## config.mk

```make
export PLATFORM = asap7
export DESIGN_NAME = pwm_servo_decoder
export DESIGN_NICKNAME = d
export VERILOG_FILES = /design/src/rtl/pwm_servo_decoder_pkg.sv /design/src/rtl/pwm_servo_decoder_edge_sync.sv /design/src/rtl/pwm_servo_decoder.sv
export SDC_FILE = /design/constraint.sdc
export NUM_CORES = 1
export LEC_CHECK = 0
export ABC_AREA = 1
export BUFFER_PORTS_ARGS = -buffer_cell BUFx2_ASAP7_75t_R
export CAP_MARGIN = 20
export CORE_MARGIN = 1.2
export CORE_UTILIZATION = 34
export CORNER = BC
export CTS_CLUSTER_DIAMETER = 5
export CTS_CLUSTER_SIZE = 40
export DETAILED_ROUTE_END_ITERATION = 8
export REMOVE_ABC_BUFFERS = 1
export SYNTH_ARGS = -nofsm -noshare
export SYNTH_HDL_FRONTEND = slang
export SYNTH_SLANG_ARGS = --single-unit
```

## constraint.sdc

```tcl
# times in ps, capacitances in fF
create_clock -name clk -period 234 [get_ports clk]
set_clock_uncertainty 5 [all_clocks]
set_input_delay 35.1 -clock clk [delete_from_list [all_inputs] [get_ports clk]]
set_output_delay 35.1 -clock clk [all_outputs]
set_load 2 [all_outputs]
```

## src/rtl/pwm_servo_decoder_pkg.sv

```systemverilog
// pwm_servo_decoder_pkg
//   Shared definitions for the servo PWM path: the motor command encoding
//   (also used by the motor controller), the nominal pulse times in 10 ns
//   clock counts, decode thresholds derived from those times, and the
//   width-to-command classifier.
package pwm_servo_decoder_pkg;

  typedef enum logic [1:0] {
    MOTOR_CCW  = 2'd0,
    MOTOR_CW   = 2'd1,
    MOTOR_STOP = 2'd2
  } motor_ctl_state_t;

  // Nominal servo pulse times at 100 MHz.
  localparam int unsigned T_1P0_MS = 100000;
  localparam int unsigned T_1P2_MS = 120000;
  localparam int unsigned T_1P5_MS = 150000;
  localparam int unsigned T_1P7_MS = 170000;
  localparam int unsigned T_2P0_MS = 200000;

  // Legal window is the 1.0..2.0 ms range widened by half a millisecond on
  // each side; the command thresholds sit midway between nominal set points.
  localparam int unsigned DEF_MIN_PW  = T_1P0_MS / 2;                // 0.5 ms
  localparam int unsigned DEF_MAX_PW  = T_2P0_MS + T_1P0_MS / 2;     // 2.5 ms
  localparam int unsigned DEF_CCW_MAX = (T_1P2_MS + T_1P5_MS) / 2;   // 1.35 ms
  localparam int unsigned DEF_CW_MIN  = (T_1P5_MS + T_1P7_MS) / 2;   // 1.6 ms
  localparam int unsigned DEF_TIMEOUT = 11 * T_2P0_MS;               // 22 ms

  function automatic motor_ctl_state_t classify_width(
    input logic [31:0] width,
    input int unsigned ccw_max,
    input int unsigned cw_min
  );
    if (width <= ccw_max)     return MOTOR_CCW;
    else if (width >= cw_min) return MOTOR_CW;
    else                      return MOTOR_STOP;
  endfunction

endpackage

```

## src/rtl/pwm_servo_decoder_edge_sync.sv

```systemverilog
// pwm_edge_sync
//   Two-flop synchronizer for the asynchronous PWM pin plus one register
//   for edge detection. Rise and fall see the same pipeline delay, so the
//   synchronized high time equals the pin high time in cycles.
//   clk    in   system clock
//   reset  in   synchronous, active-high
//   pwm_in in   asynchronous PWM pin
//   level  out  synchronized level
//   rise   out  one-cycle strobe on a synchronized rising edge
//   fall   out  one-cycle strobe on a synchronized falling edge
module pwm_edge_sync (
  input  logic clk,
  input  logic reset,
  input  logic pwm_in,
  output logic level,
  output logic rise,
  output logic fall
);

  logic meta;
  logic sync;
  logic prev;

  // Reset to high: a pin that is already high when reset releases then
  // produces no rising edge, so a pulse in progress can never be measured.
  always_ff @(posedge clk) begin
    if (reset) begin
      meta <= 1'b1;
      sync <= 1'b1;
      prev <= 1'b1;
    end else begin
      meta <= pwm_in;
      sync <= meta;
      prev <= sync;
    end
  end

  assign level = sync;
  assign rise  = sync & ~prev;
  assign fall  = ~sync & prev;

endmodule

```

## src/rtl/pwm_servo_decoder.sv

```systemverilog
// pwm_servo_decoder
//   Measures the high time of a 50 Hz servo PWM line in clock counts,
//   decodes it into a motor command and flags malformed or missing pulses.
//   clk          in   100 MHz clock
//   reset        in   synchronous, active-high
//   pwm_in       in   asynchronous servo PWM input
//   valid        out  one-cycle strobe: new legal pulse decoded
//   pulse_width  out  high time of the last legal pulse, clock counts
//   cmd          out  motor command (CCW=0, CW=1, STOP=2)
//   err          out  one-cycle strobe: pulse too short or too long
//   alive        out  high while legal pulses arrive within TIMEOUT
//
//   state      | meaning
//   -----------+----------------------------------------------------------
//   ARM        | wait for a low input; discards a partial pulse
//   WAIT_RISE  | idle low, wait for the next rising edge
//   MEASURE    | input high, width counter running
module pwm_servo_decoder
  import pwm_servo_decoder_pkg::*;
#(
  parameter int unsigned CNT_W   = 22,
  parameter int unsigned MIN_PW  = DEF_MIN_PW,
  parameter int unsigned MAX_PW  = DEF_MAX_PW,
  parameter int unsigned CCW_MAX = DEF_CCW_MAX,
  parameter int unsigned CW_MIN  = DEF_CW_MIN,
  parameter int unsigned TIMEOUT = DEF_TIMEOUT
) (
  input  logic             clk,
  input  logic             reset,
  input  logic             pwm_in,
  output logic             valid,
  output logic [CNT_W-1:0] pulse_width,
  output logic [1:0]       cmd,
  output logic             err,
  output logic             alive
);

  localparam logic [CNT_W-1:0] MIN_C     = CNT_W'(MIN_PW);
  localparam logic [CNT_W-1:0] MAX_C     = CNT_W'(MAX_PW);
  localparam logic [CNT_W-1:0] TMO_C     = CNT_W'(TIMEOUT);
  localparam logic [CNT_W-1:0] TMO_LAST  = CNT_W'(TIMEOUT - 1);
  localparam logic [CNT_W-1:0] CNT_ONE   = CNT_W'(1);

  typedef enum logic [1:0] {
    ST_ARM       = 2'd0,
    ST_WAIT_RISE = 2'd1,
    ST_MEASURE   = 2'd2
  } state_t;

  state_t           state;
  state_t           state_nxt;
  logic             level;
  logic             rise;
  logic             fall;
  logic [CNT_W-1:0] width_cnt;
  logic [CNT_W-1:0] tmo_cnt;
  logic             load_width;
  logic             inc_width;
  logic             take_pulse;
  logic             pulse_err;
  logic             tmo_expire;
  motor_ctl_state_t cmd_q;

  pwm_edge_sync u_edge_sync (
    .clk    (clk),
    .reset  (reset),
    .pwm_in (pwm_in),
    .level  (level),
    .rise   (rise),
    .fall   (fall)
  );

  always_ff @(posedge clk) begin
    if (reset) state <= ST_ARM;
    else       state <= state_nxt;
  end

  // In MEASURE the input is high on every cycle without a fall, so a count
  // of MAX_PW with no fall means the width is about to become MAX_PW+1.
  always_comb begin
    state_nxt = state;
    case (state)
      ST_ARM:       if (!level) state_nxt = ST_WAIT_RISE;
      ST_WAIT_RISE: if (rise)   state_nxt = ST_MEASURE;
      ST_MEASURE: begin
        if (fall)                    state_nxt = ST_WAIT_RISE;
        else if (width_cnt == MAX_C) state_nxt = ST_ARM;
      end
      default:                       state_nxt = ST_ARM;
    endcase
  end

  always_comb begin
    load_width = 1'b0;
    inc_width  = 1'b0;
    take_pulse = 1'b0;
    pulse_err  = 1'b0;
    case (state)
      ST_WAIT_RISE: load_width = rise;
      ST_MEASURE: begin
        if (fall) begin
          if (width_cnt >= MIN_C) take_pulse = 1'b1;
          else                    pulse_err  = 1'b1;
        end else begin
          inc_width = 1'b1;
          if (width_cnt == MAX_C) pulse_err = 1'b1;
        end
      end
      default: ;
    endcase
  end

  // Counter reaches TIMEOUT on this edge unless a rise clears it first.
  assign tmo_expire = !rise && (tmo_cnt == TMO_LAST);

  always_ff @(posedge clk) begin
    if (reset) begin
      width_cnt   <= '0;
      tmo_cnt     <= '0;
      valid       <= 1'b0;
      err         <= 1'b0;
      pulse_width <= '0;
      cmd_q       <= MOTOR_STOP;
      alive       <= 1'b0;
    end else begin
      valid <= take_pulse;
      err   <= pulse_err;

      if (load_width)     width_cnt <= CNT_ONE;
      else if (inc_width) width_cnt <= width_cnt + CNT_ONE;

      if (rise)                 tmo_cnt <= '0;
      else if (tmo_cnt != TMO_C) tmo_cnt <= tmo_cnt + CNT_ONE;

      if (take_pulse) begin
        pulse_width <= width_cnt;
        cmd_q       <= classify_width(32'(width_cnt), CCW_MAX, CW_MIN);
        alive       <= 1'b1;
      end else if (tmo_expire) begin
        cmd_q <= MOTOR_STOP;
        alive <= 1'b0;
      end
    end
  end

  assign cmd = cmd_q;

endmodule

```

# Yosys cells after proc, flatten, opt, wreduce, memory -nomap -nowiden
# Index checks and enable logic that the tools add are counted.
# word_totals
regBits	76
output_inout_bits	27
word_cells	61
# classes
addsub	2
n_lt_le_gt_ge	3
eq_ne	8
n_mux	22
n_bitwise	5
n_reduce_logical	9
# ops
operator	n
22-bit by 1-bit adder with 22-bit output (second input constant)	2
22-bit by 18-bit == test with 1-bit output (second input constant)	1
22-bit == test (second input constant)	1
22-bit by 16-bit >= comparator with 1-bit output (second input constant)	1
22-bit by 18-bit >= comparator with 1-bit output (second input constant)	1
22-bit by 18-bit <= comparator with 1-bit output (second input constant)	1
22-bit != test (second input constant)	1
2-bit 2-to-1 mux	8
1-bit 2-to-1 mux	13
2-bit one-hot mux with 3 select lines	1
2-bit OR reduction	3
2-bit != test (second input constant)	2
2-bit nonzero test	2
3-bit != test (second input constant)	1
1-bit inverter	3
3-bit AND reduction	1
1-bit bitwise AND	2
2-bit by 1-bit == test with 1-bit output (second input constant)	1
2-bit == test (second input constant)	1
2-bit zero test	1
1-bit logical AND	1
1-bit zero test	1

# Depth between registers and ports, before layout
# Gate-level depths: netlist (run 1).
# depth
depth_word	6
ltp_mapped	10
mapped_depth_nobuf	9

# Modules after synthesis
# A second synthesis (run 1) with hierarchy kept.
# hier_totals
cells_unflattened	504
hier_area_um2	59.938
# modules_own_cells
module	instances	cells_each	area_per_inst_um2	seq_area_each_um2
pwm_servo_decoder	1	492	58.335	21.287
pwm_edge_sync	1	12	1.604	0.875

# Worst setup path after synthesis (run 1)
# OpenSTA, ideal clock, no wires.
# synth_timing
path_type	register to register
start	register u_edge_sync.sync, in the netlist u_edge_sync.level
end	register width_cnt[21]
setup_time_ps	15.4
arrival_time_ps	183.4
t_required_ps	213.6
slack_ps	30.1
stages_incl_launch_ff	9
n_path_buf	0
period_less_slack_ps	203.9
cell_sequence	DFFHQNx1 -> INVx4 -> NOR2x2 -> NOR2x2 -> NAND3x2 -> NOR3x1 -> NAND3x1 -> NOR3x1 -> NOR2x1
# synth_between
elab_chain_cells	4
elab_cells_between_ends	7
cone_classes	3 x mux; 3 x bitwise; 1 x reduce/logical
# synth_rtl
item	line_no	rtl
start: declaration	pwm_servo_decoder_edge_sync.sv:21	logic sync;
start signal: assignment	pwm_servo_decoder_edge_sync.sv:33	sync <= meta;
1-bit inverter	pwm_servo_decoder_edge_sync.sv:40	assign fall = ~sync & prev;
1-bit bitwise AND	pwm_servo_decoder_edge_sync.sv:40	
1-bit 2-to-1 mux	pwm_servo_decoder.sv:101	if (fall) begin
1-bit 2-to-1 mux	pwm_servo_decoder.sv:98	case (state)
end signal: assignment	pwm_servo_decoder.sv:130	else if (inc_width) width_cnt <= width_cnt + CNT_ONE;
end: declaration	pwm_servo_decoder.sv:55	logic [CNT_W-1:0] width_cnt;
# Several ways; a longest one is shown, not always the timed one.
# A chain may end at the register's enable or synchronous reset.

# Final worst setup path (run 1)
# layout_timing
start	register width_cnt[7]
end	register pulse_width[14]
# layout_between
elab_chain_cells	4
# layout_rtl
item	line_no	rtl
22-bit by 16-bit >= comparator with 1-bit output	pwm_servo_decoder.sv:102	if (width_cnt >= MIN_C) take_pulse = 1'b1;
1-bit 2-to-1 mux	pwm_servo_decoder.sv:102	
1-bit 2-to-1 mux	pwm_servo_decoder.sv:101	
1-bit 2-to-1 mux	pwm_servo_decoder.sv:98	
end signal: assignment	pwm_servo_decoder.sv:136	pulse_width <= width_cnt;
end: declaration	pwm_servo_decoder.sv:32	output logic [CNT_W-1:0] pulse_width,
# No other way between the ends.

==> results of run 1 <==
==> final timing paths <==
kind | start | to | slack, ps | cells past startpoint
max | width_cnt[7]$_SDFFE_PP0P_ | pulse_width[14]$_SDFFE_PP0P_ | 25 | 8
max reg2reg | width_cnt[7]$_SDFFE_PP0P_ | pulse_width[14]$_SDFFE_PP0P_ | 25 | 8
min reg2reg | u_edge_sync.meta$_SDFF_PP1_ | u_edge_sync.level$_SDFF_PP1_ | 24 | 1
min | reset | state[1]$_SDFFE_PP0P_ | 6 | 3
==> state kept, by name (all words and copies together), names as in the netlist <==
register and flops:
u_edge_sync.meta 1, tmo_cnt 22, cmd 2, u_edge_sync.prev 1
u_edge_sync.level 1, pulse_width 22, alive 1, state 2
valid 1, err 1, width_cnt 22
==> kinds of logic after synthesis <==
| family | count (synthesis) | synth area share (%) |
|---|---|---|
| buffers and inverters | 107 | 9.02 |
| xor gates and xnor gates | 3 | 0.791 |
| and+or+nand+nor | 224 | 37.7 |
| DFF | 76 | 36.5 |
| AOI/OAI and AO/OA | 87 | 16.1 |
==> routing by layer <==
layer,global-route usage (%),up-vias
M1,-,1636
M2,10.7,1997
M3,11.0,92
M4,2.31,28
M5,1.27,0
M6,0,0
M7,0,-
==> worst max-delay path, cell delays in order, from the launching register on <==
cell and delay (ps):
DFFHQNx1 57, NAND2x1 23, AOI211x1 13, OAI21x1 14, AOI21x1 14, NAND2x2 24
BUFx3 26, OAI21x1 12, NOR2x2 8
==> stage by stage <==
step	cells	power, uW
finish	643	907
global route	643	931
CTS	643	915
detailed placement	625	554
global placement	625	554
floorplan	487	548
==> where the power goes <==
| part | internal, uW | switching (uW) |
|---|---|---|
| logic | 15.4 | 27.0 |
| registers | 490 | 3.06 |
| clock network | 198 | 174 |
==> synthesized netlist by cell type, types with 6 or more instances <==
library cell and count:
NOR2x2 24, OA21x2 10, AND4x1 6, NOR3x1 6
OAI21x1 37, AOI21x1 19, NOR2x1 54, NAND2x2 6
NAND2x1 47, DFFHQNx1 76, AND2x2 36, AND3x1 29
AO21x1 14, INVx1 92
==> final cells by class <==
class / instances / area share [%]
flip-flops and latches: 76 / 32.6
repair buffers: 44 / 5.17
clock inverters: 2 / 0.215
clock buffers: 14 / 2.66
well taps: 96 / 4.12
multi-input cells: 314 / 48.8
inverters: 97 / 6.40
==> timing repair <==
action,4_1_cts,5_1_grt
setup buffers,0,0
hold buffers,2,0
endpoints found under the hold margin,2,0
endpoints found under the setup margin,0,0
==> impl_metrics.toml, run 1 <==
[timing]
tightest_slew_ps = 61.1
setup_viol = 0
whs_ps = 6.44
maxSlewViolCount = 0
hold_violations = 0
max_slew_margin_pct = 80.9
rsz0062_at_grt = "false"
fin_crit_ps = 209
min_period_over_period_pct = 89.4
setup_slack_ps = 24.8
clock.fmax_mhz = 4780
tns_ps = 0

[hold_path]
hold_class = "in2reg"

[clock_network]
clkTransAtPathRegs_ps = 18
numCtsBuffers = 9
clockRootBuffer = "BUFx4"
clk_latency_ps = 48
ctsResizeCount = 0
clkSinkCount = 76
clockBufferDepth = 2
cts_tree = "built"
htreeDepth = 3

[outcome]
status = "finished clean"

[floorplan]
start_util_pct = 35.3
core_sq_um = 172
die_w_microns = 15.8
pin_count = 30
fp-row-count = 48
die-area_sq_um = 249
die_h_microns = 15.8

[job]
drv_cap = 0

[logic_synthesis]
syn_avg_cell_area_sq_um = 0.122
synth_area_sq_um = 60.8
netlist_instances = 497
synth-seq-cells = 76
yosysWarnings = 1
async_flop_share_pct = 0
yosysTopAreaCell = "DFFHQNx1"
synth_area_leaders = "DFFHQNx1 (36%), NOR2x1 (7.8%), OAI21x1 (7.1%)"
ys_seq_area_share_pct = 36.5
synthFlopType = "DFFHQNx1"
synth_top_area_share_pct = 36.5
ys_types = 30

[routing]
drt_wl_total_microns = 978
highest_layer = "M5"
drtIter0Drc = 34
routed-wl-m4_microns = 56
wl_m2_microns = 395
ant_nets = 0
num_vias = 3753
m3_length_microns = 503
route.detailed.drc = 0
dr.pass1.iters = 2
vias_per_cell = 5.84
routedWlPerCell_microns = 1.52

[finish]
multiInputGateArea_sq_um = 33.2
nets = 545
fin_util_pct = 39.5
fillers = 892
final_common_cell = "INVx1"
drive_gt1_share_pct = 28.3
area.sequential_sq_um = 22.2
final_area_sq_um = 67.9
num_antenna_cells = 0
layout_common_cells = "INVx1 (92), DFFHQNx1 (76), NOR2x1 (54)"
area_growth_pct = 11.7

[placement]
place.gp.congestion = 0.544
hpwl_microns = 782
placed_area_sq_um = 65.8
pre_cts_ws_ps = 23.2
io_buffers = 29

[critical_path]
required_ps = 268
critPathLaunchType = "register"
cp_max_fo = 11
crit_arrival_ps = 243
path_class = "reg2reg"
crit_path_end_kind = "register"

[global_routing]
grt.total_usage_pct = 5.23
grt_pass1_vias = 3899
grt_overflow = 0
grt_pass1_wl_microns = 1700
grt_max_degree = 16

[power_and_ir_drop]
p_leak_uw = 0.0414
irDropWorstVdd_v = 0.00357
power.density_mw_per_mm2 = 13400
(Power assumes the default switching activity.)
==> run 2, diff against run 1 <==
--- a/config.mk
+++ b/config.mk
@@ -6,14 +6,19 @@
 export NUM_CORES = 1
 export LEC_CHECK = 0
 export ABC_AREA = 1
+export ABC_CLOCK_PERIOD_IN_PS = 234
 export BUFFER_PORTS_ARGS = -buffer_cell BUFx2_ASAP7_75t_R
 export CAP_MARGIN = 20
+export CELL_PAD_IN_SITES_DETAIL_PLACEMENT = 0
+export CELL_PAD_IN_SITES_GLOBAL_PLACEMENT = 1
 export CORE_MARGIN = 1.2
 export CORE_UTILIZATION = 34
 export CORNER = BC
 export CTS_CLUSTER_DIAMETER = 5
 export CTS_CLUSTER_SIZE = 40
 export DETAILED_ROUTE_END_ITERATION = 8
+export PLACE_DENSITY_LB_ADDON = 0.1
+export RECOVER_POWER = 50
 export REMOVE_ABC_BUFFERS = 1
 export SYNTH_ARGS = -nofsm -noshare
 export SYNTH_HDL_FRONTEND = slang
==> run 2 against run 1 <==
Against the previous run:
- worst hold slack got worse by 0.13 ps
- cell count fell by 0.31%
- first-iteration DRC count is 8.8% lower
- via count fell by 1.1%
- worst setup slack worse by 3.7 ps
- wire length increased by 7.6%
- combinational power about the same
- sequential cell count is the same
- sequential power about the same
- clock power down 9.4%
- die area stayed put
- highest routed layer unchanged
==> impl_metrics.toml, run 2 (synthesis gave the netlist of run 1 again) <==
[finish]
area_growth_pct = 10.6
area.sequential_sq_um = 22.2
multiInputGateArea_sq_um = 32.9
drive_gt1_share_pct = 27.3
fillers = 913
layout_common_cells = "INVx1 (93), DFFHQNx1 (76), NOR2x1 (56)"
fin_util_pct = 39.1
final_common_cell = "INVx1"
num_antenna_cells = 0
nets = 544
largestRegisters = "pulse_width x22, tmo_cnt x22, width_cnt x22"

[routing]
vias_per_cell = 5.79
routedWlPerCell_microns = 1.64
drt_wl_total_microns = 1050
drtIter0Drc = 31
dr.pass1.iters = 4
num_vias = 3711
route.detailed.drc = 0
ant_nets = 0

[critical_path]
path_class = "reg2reg"
slowest_delay_ps = 55
cp_top_family = "simple AND/OR/NAND/NOR gates"
critPathLaunchType = "register"
crit_path_end_kind = "register"
path_depth = 9
required_ps = 276
cp.buffers_inverters = 2
path_cells = "INVx4 -> NOR2x1 -> NOR2x1 -> NAND3x2 -> NOR3x1 -> NAND3x2 -> INVx1 -> AOI21x1 -> NOR2x2"
rr_worst_depth = 9
crit_arrival_ps = 255
crit_slowest_cell = "DFFHQNx1"
cp_max_fo = 7

[floorplan]
start_util_pct = 35.3
die_h_microns = 15.8
die_w_microns = 15.8
die-area_sq_um = 249
core_sq_um = 172
pin_count = 30
fp-row-count = 48

[timing]
rsz0062_at_grt = "false"
min_period_over_period_pct = 91.0
hold_violations = 0
tns_ps = 0
tightest_slew_ps = 75.9
fin_crit_ps = 213
clock.fmax_mhz = 4700
maxSlewViolCount = 0
max_slew_margin_pct = 76.3
setup_viol = 0

[global_routing]
grt.total_usage_pct = 5.51
grt_max_degree = 16
grt_overflow = 0
grt_pass1_vias = 3808
grt_pass1_wl_microns = 1740

[power_and_ir_drop]
irDropWorstVdd_v = 0.00297
power.switching_uw = 199
p_leak_uw = 0.0407
p_int_uw = 672
power_frac_clock_pct = 38.6
seqPwrFrac_pct = 56.6
power.density_mw_per_mm2 = 13000
power_frac_comb_pct = 4.8
switching_share_pct = 22.9

[clock_network]
clk_latency_ps = 48
htreeDepth = 3
cts_tree = "built"
clkSinkCount = 76
clockRootBuffer = "BUFx4"
clockBufferDepth = 2
numCtsBuffers = 9
clkTransAtPathRegs_ps = 17
postCtsSetupBuffers = 0

[outcome]
status = "finished clean"

[placement]
place.gp.congestion = 0.530
io_buffers = 29
hpwl_microns = 822

[job]
drv_cap = 0

[hold_path]
whs_path_depth = 3
hold_class = "in2reg"
-- run 2: cell types whose count changed in the layout (fill, tap and decap cells not counted), sizes merged --
cell,previous run,this run
INV,99,97
-- run 2: final timing paths --
path / slack (ps) / end / startpoint
worst max-delay path: 21 / width_cnt[20]$_SDFFE_PP0P_ / u_edge_sync.level$_SDFF_PP1_
worst min-delay path: 6 / state[1]$_SDFFE_PP0P_ / reset
worst max register to register: 21 / width_cnt[20]$_SDFFE_PP0P_ / u_edge_sync.level$_SDFF_PP1_
worst min register to register: 26 / u_edge_sync.level$_SDFF_PP1_ / u_edge_sync.meta$_SDFF_PP1_
-- run 2: worst register-to-register path: stages, from the launching register on --
cell and delay (ps):
DFFHQNx1 55, INVx4 10, NOR2x1 13, NOR2x1 18, NAND3x2 23, NOR3x1 35
NAND3x2 23, INVx1 10, AOI21x1 13, NOR2x2 8
-- run 2: per-layer routing --
metal / vias up / wire [microns] / global-route usage (%)
M1: 1634 / - / -
M4: 33 / 39 / 1.44
M6: 0 / 0 / 0
M7: - / 0 / 0
M5: 0 / 34 / 2.19
M2: 1967 / 464 / 12.0
M3: 77 / 514 / 11.1
-- run 2: area by class of cell --
type,count,area share (%)
Timing Repair Buffer,43,4.99
Clock buffer,15,2.52
Tap cell,96,4.16
Multi-Input combinational cell,314,48.9
Inverter,97,6.44
Sequential cell,76,33.0
-- run 2: power groups by stage --
stage                     registers [uW]  logic (uW)  clock network (uW)
after floorplan                      512        36.2                   0
after global placement               512        42.4                   0
after detailed placement             512        42.4                   0
after CTS                            494        43.3                 345
after global routing                 493        44.5                 360
final                                493        42.1                 336
-- run 2: repair_timing --
action                                 CTS  global route
hold buffers                             2             0
gates resized for setup                  0             0
endpoints found under the hold margin    2             0
-- run 2: through the flow --
step	total power (uW)	cells	cell area, sq um	setup WS [ps]	hold WS (ps)
after global routing	898	641	67.2	9.34	3.82
after floorplan	548	487	59.7	4.73	24.8
final	872	641	67.2	21.1	6.31
after CTS	882	641	67.6	22.8	4.99
after detailed placement	554	624	65.7	19.8	25.9
after global placement	554	624	65.7	22.0	26.1
==> run 3, diff against run 2 <==
--- a/config.mk
+++ b/config.mk
@@ -19,7 +19,6 @@
 export DETAILED_ROUTE_END_ITERATION = 8
 export PLACE_DENSITY_LB_ADDON = 0.1
 export RECOVER_POWER = 50
-export REMOVE_ABC_BUFFERS = 1
 export SYNTH_ARGS = -nofsm -noshare
 export SYNTH_HDL_FRONTEND = slang
 export SYNTH_SLANG_ARGS = --single-unit
==> run 3 against run 2 <==
Against the previous run:
- core utilization shrank 0.14 points
- critical path type unchanged
- global-route usage increased by 0.096 points
- fmax about the same
- critical endpoint unchanged
- combinational power rose by 2%
==> impl_metrics.toml, run 3 (synthesis gave the netlist of run 1 again) <==
[outcome]
status = "finished clean"

[finish]
largestRegisters = "pulse_width x22, tmo_cnt x22, width_cnt x22"
num_antenna_cells = 0
layout_common_cells = "INVx1 (93), DFFHQNx1 (76), NOR2x1 (56)"
final_common_cell = "INVx1"
nets = 543
drive_gt1_share_pct = 27.3
layoutNonFillerInstCount = 641
area_growth_pct = 10.2
fin_util_pct = 38.9

[floorplan]
pin_count = 30
die_h_microns = 15.8
die-area_sq_um = 249
start_util_pct = 35.3
die_w_microns = 15.8
core_sq_um = 172
fp-row-count = 48

[critical_path]
path_class = "reg2reg"
reg2reg_to = "width_cnt[20]$_SDFFE_PP0P_"
rrSetupSlack_ps = 21
critPathLaunchType = "register"
crit_path_end_kind = "register"
rr_worst_depth = 9
required_ps = 276
cp_max_fo = 7
crit_slowest_cell = "DFFHQNx1"
worstReg2RegStart = "u_edge_sync.level$_SDFF_PP1_"
path_cells = "INVx4 -> NOR2x1 -> NOR2x1 -> NAND3x2 -> NOR3x1 -> NAND3x2 -> INVx1 -> AOI21x1 -> NOR2x2"
slowest_delay_ps = 54
crit_arrival_ps = 255

[global_routing]
grt_pass1_vias = 3755
grt_overflow = 0
grt.total_usage_pct = 5.60
grt_pass1_wl_microns = 1770
grt_max_degree = 29

[clock_network]
hold_buffers = 2
postCtsSetupBuffers = 0
numCtsBuffers = 9
cts_tree = "built"
clockRootBuffer = "BUFx4"
clkSinkCount = 76
ctsResizeCount = 0
clk_latency_ps = 48
clkTransAtPathRegs_ps = 18
clockBufferDepth = 2
htreeDepth = 3

[timing]
min_period_over_period_pct = 91.0
tns_ps = 0
hold_violations = 0
whs_ps = 4.85
fin_crit_ps = 213
setup_viol = 0
clock.fmax_mhz = 4700
rsz0062_at_grt = "false"
maxSlewViolCount = 0
setup_slack_ps = 21.1
tightest_slew_ps = 101
max_slew_margin_pct = 68.4

[hold_path]
hold_class = "in2reg"
whs_path_depth = 3
hp-start = "reset"
hold_end = "state[1]$_SDFFE_PP0P_"

[power_and_ir_drop]
irDropWorstVdd_v = 0.00391
p_leak_uw = 0.0402
power.density_mw_per_mm2 = 12700

[routing]
vias_per_cell = 5.86
drt_wl_total_microns = 1070
drtIter0Drc = 32
ant_nets = 0
routedWlPerCell_microns = 1.67
num_vias = 3758
dr.pass1.iters = 3
route.detailed.drc = 0

[placement]
pre_cts_ws_ps = 23.2
io_buffers = 29
dp.cells = 623
hpwl_microns = 840
place.gp.congestion = 0.529

[job]
drv_cap = 0

[logic_synthesis]
syn_nets = 500
==> run 3: layer usage <==
| layer | wire length (microns) | share of wire [%] | vias to the layer above | GRT usage, % |
|---|---|---|---|---|
| M7 | 0 | 0 | - | 0 |
| M6 | 0 | 0 | 0 | 0 |
| M5 | 28 | 2.6 | 0 | 1.37 |
| M4 | 45 | 4.2 | 29 | 2.15 |
| M3 | 526 | 49 | 80 | 11.5 |
| M2 | 470 | 44 | 2016 | 12.2 |
| M1 | - | - | 1633 | - |
==> run 3: cell type report <==
class                           instances  area [sq um]
Clock buffer                           13          1.39
Clock inverter                          3         0.219
Timing Repair Buffer                   42          3.21
Fill cell                             907           105
Multi-Input combinational cell        314          32.9
Sequential cell                        76          22.2
Inverter                               97          4.33
Tap cell                               96          2.80
==> run 3: worst max-delay path: cells and delay by family, from the launching register on <==
| kind | cells | cell delay [ps] |
|---|---|---|
| flip-flops | 1 | 54 |
| AND/OR/NAND/NOR | 6 | 116 |
| AO/OA/AOI/OAI | 1 | 13 |
| buffers and inverters | 2 | 19 |
==> run 3: per-stage QoR <==
step	cell area, sq um	power, uW
floorplan	60.8	549
global placement	65.7	555
detailed placement	65.7	555
CTS	67.4	864
global route	67.0	879
finish	67.0	853
==> run 3: power by group <==
| group | switching [uW] | internal [uW] | total, uW |
|---|---|---|---|
| clock | 178 | 139 | 317 |
| sequential | 2.98 | 490 | 493 |
| combinational | 27.2 | 15.8 | 43.1 |
==> run 3: worst max-delay path by stage <==
stage	slack, ps	depth (start not counted)	endpoint	startpoint
final	21	9	width_cnt[20]$_SDFFE_PP0P_	u_edge_sync.level$_SDFF_PP1_
after global routing	9	9	width_cnt[20]$_SDFFE_PP0P_	u_edge_sync.level$_SDFF_PP1_
after CTS	23	8	tmo_cnt[20]$_SDFFE_PP0P_	tmo_cnt[2]$_SDFFE_PP0P_
after detailed placement	23	8	tmo_cnt[20]$_SDFFE_PP0P_	tmo_cnt[2]$_SDFFE_PP0P_
after global placement	23	8	tmo_cnt[20]$_SDFFE_PP0P_	tmo_cnt[2]$_SDFFE_PP0P_
after floorplan	30	8	width_cnt[21]$_SDFFE_PP0P_	u_edge_sync.level$_SDFF_PP1_
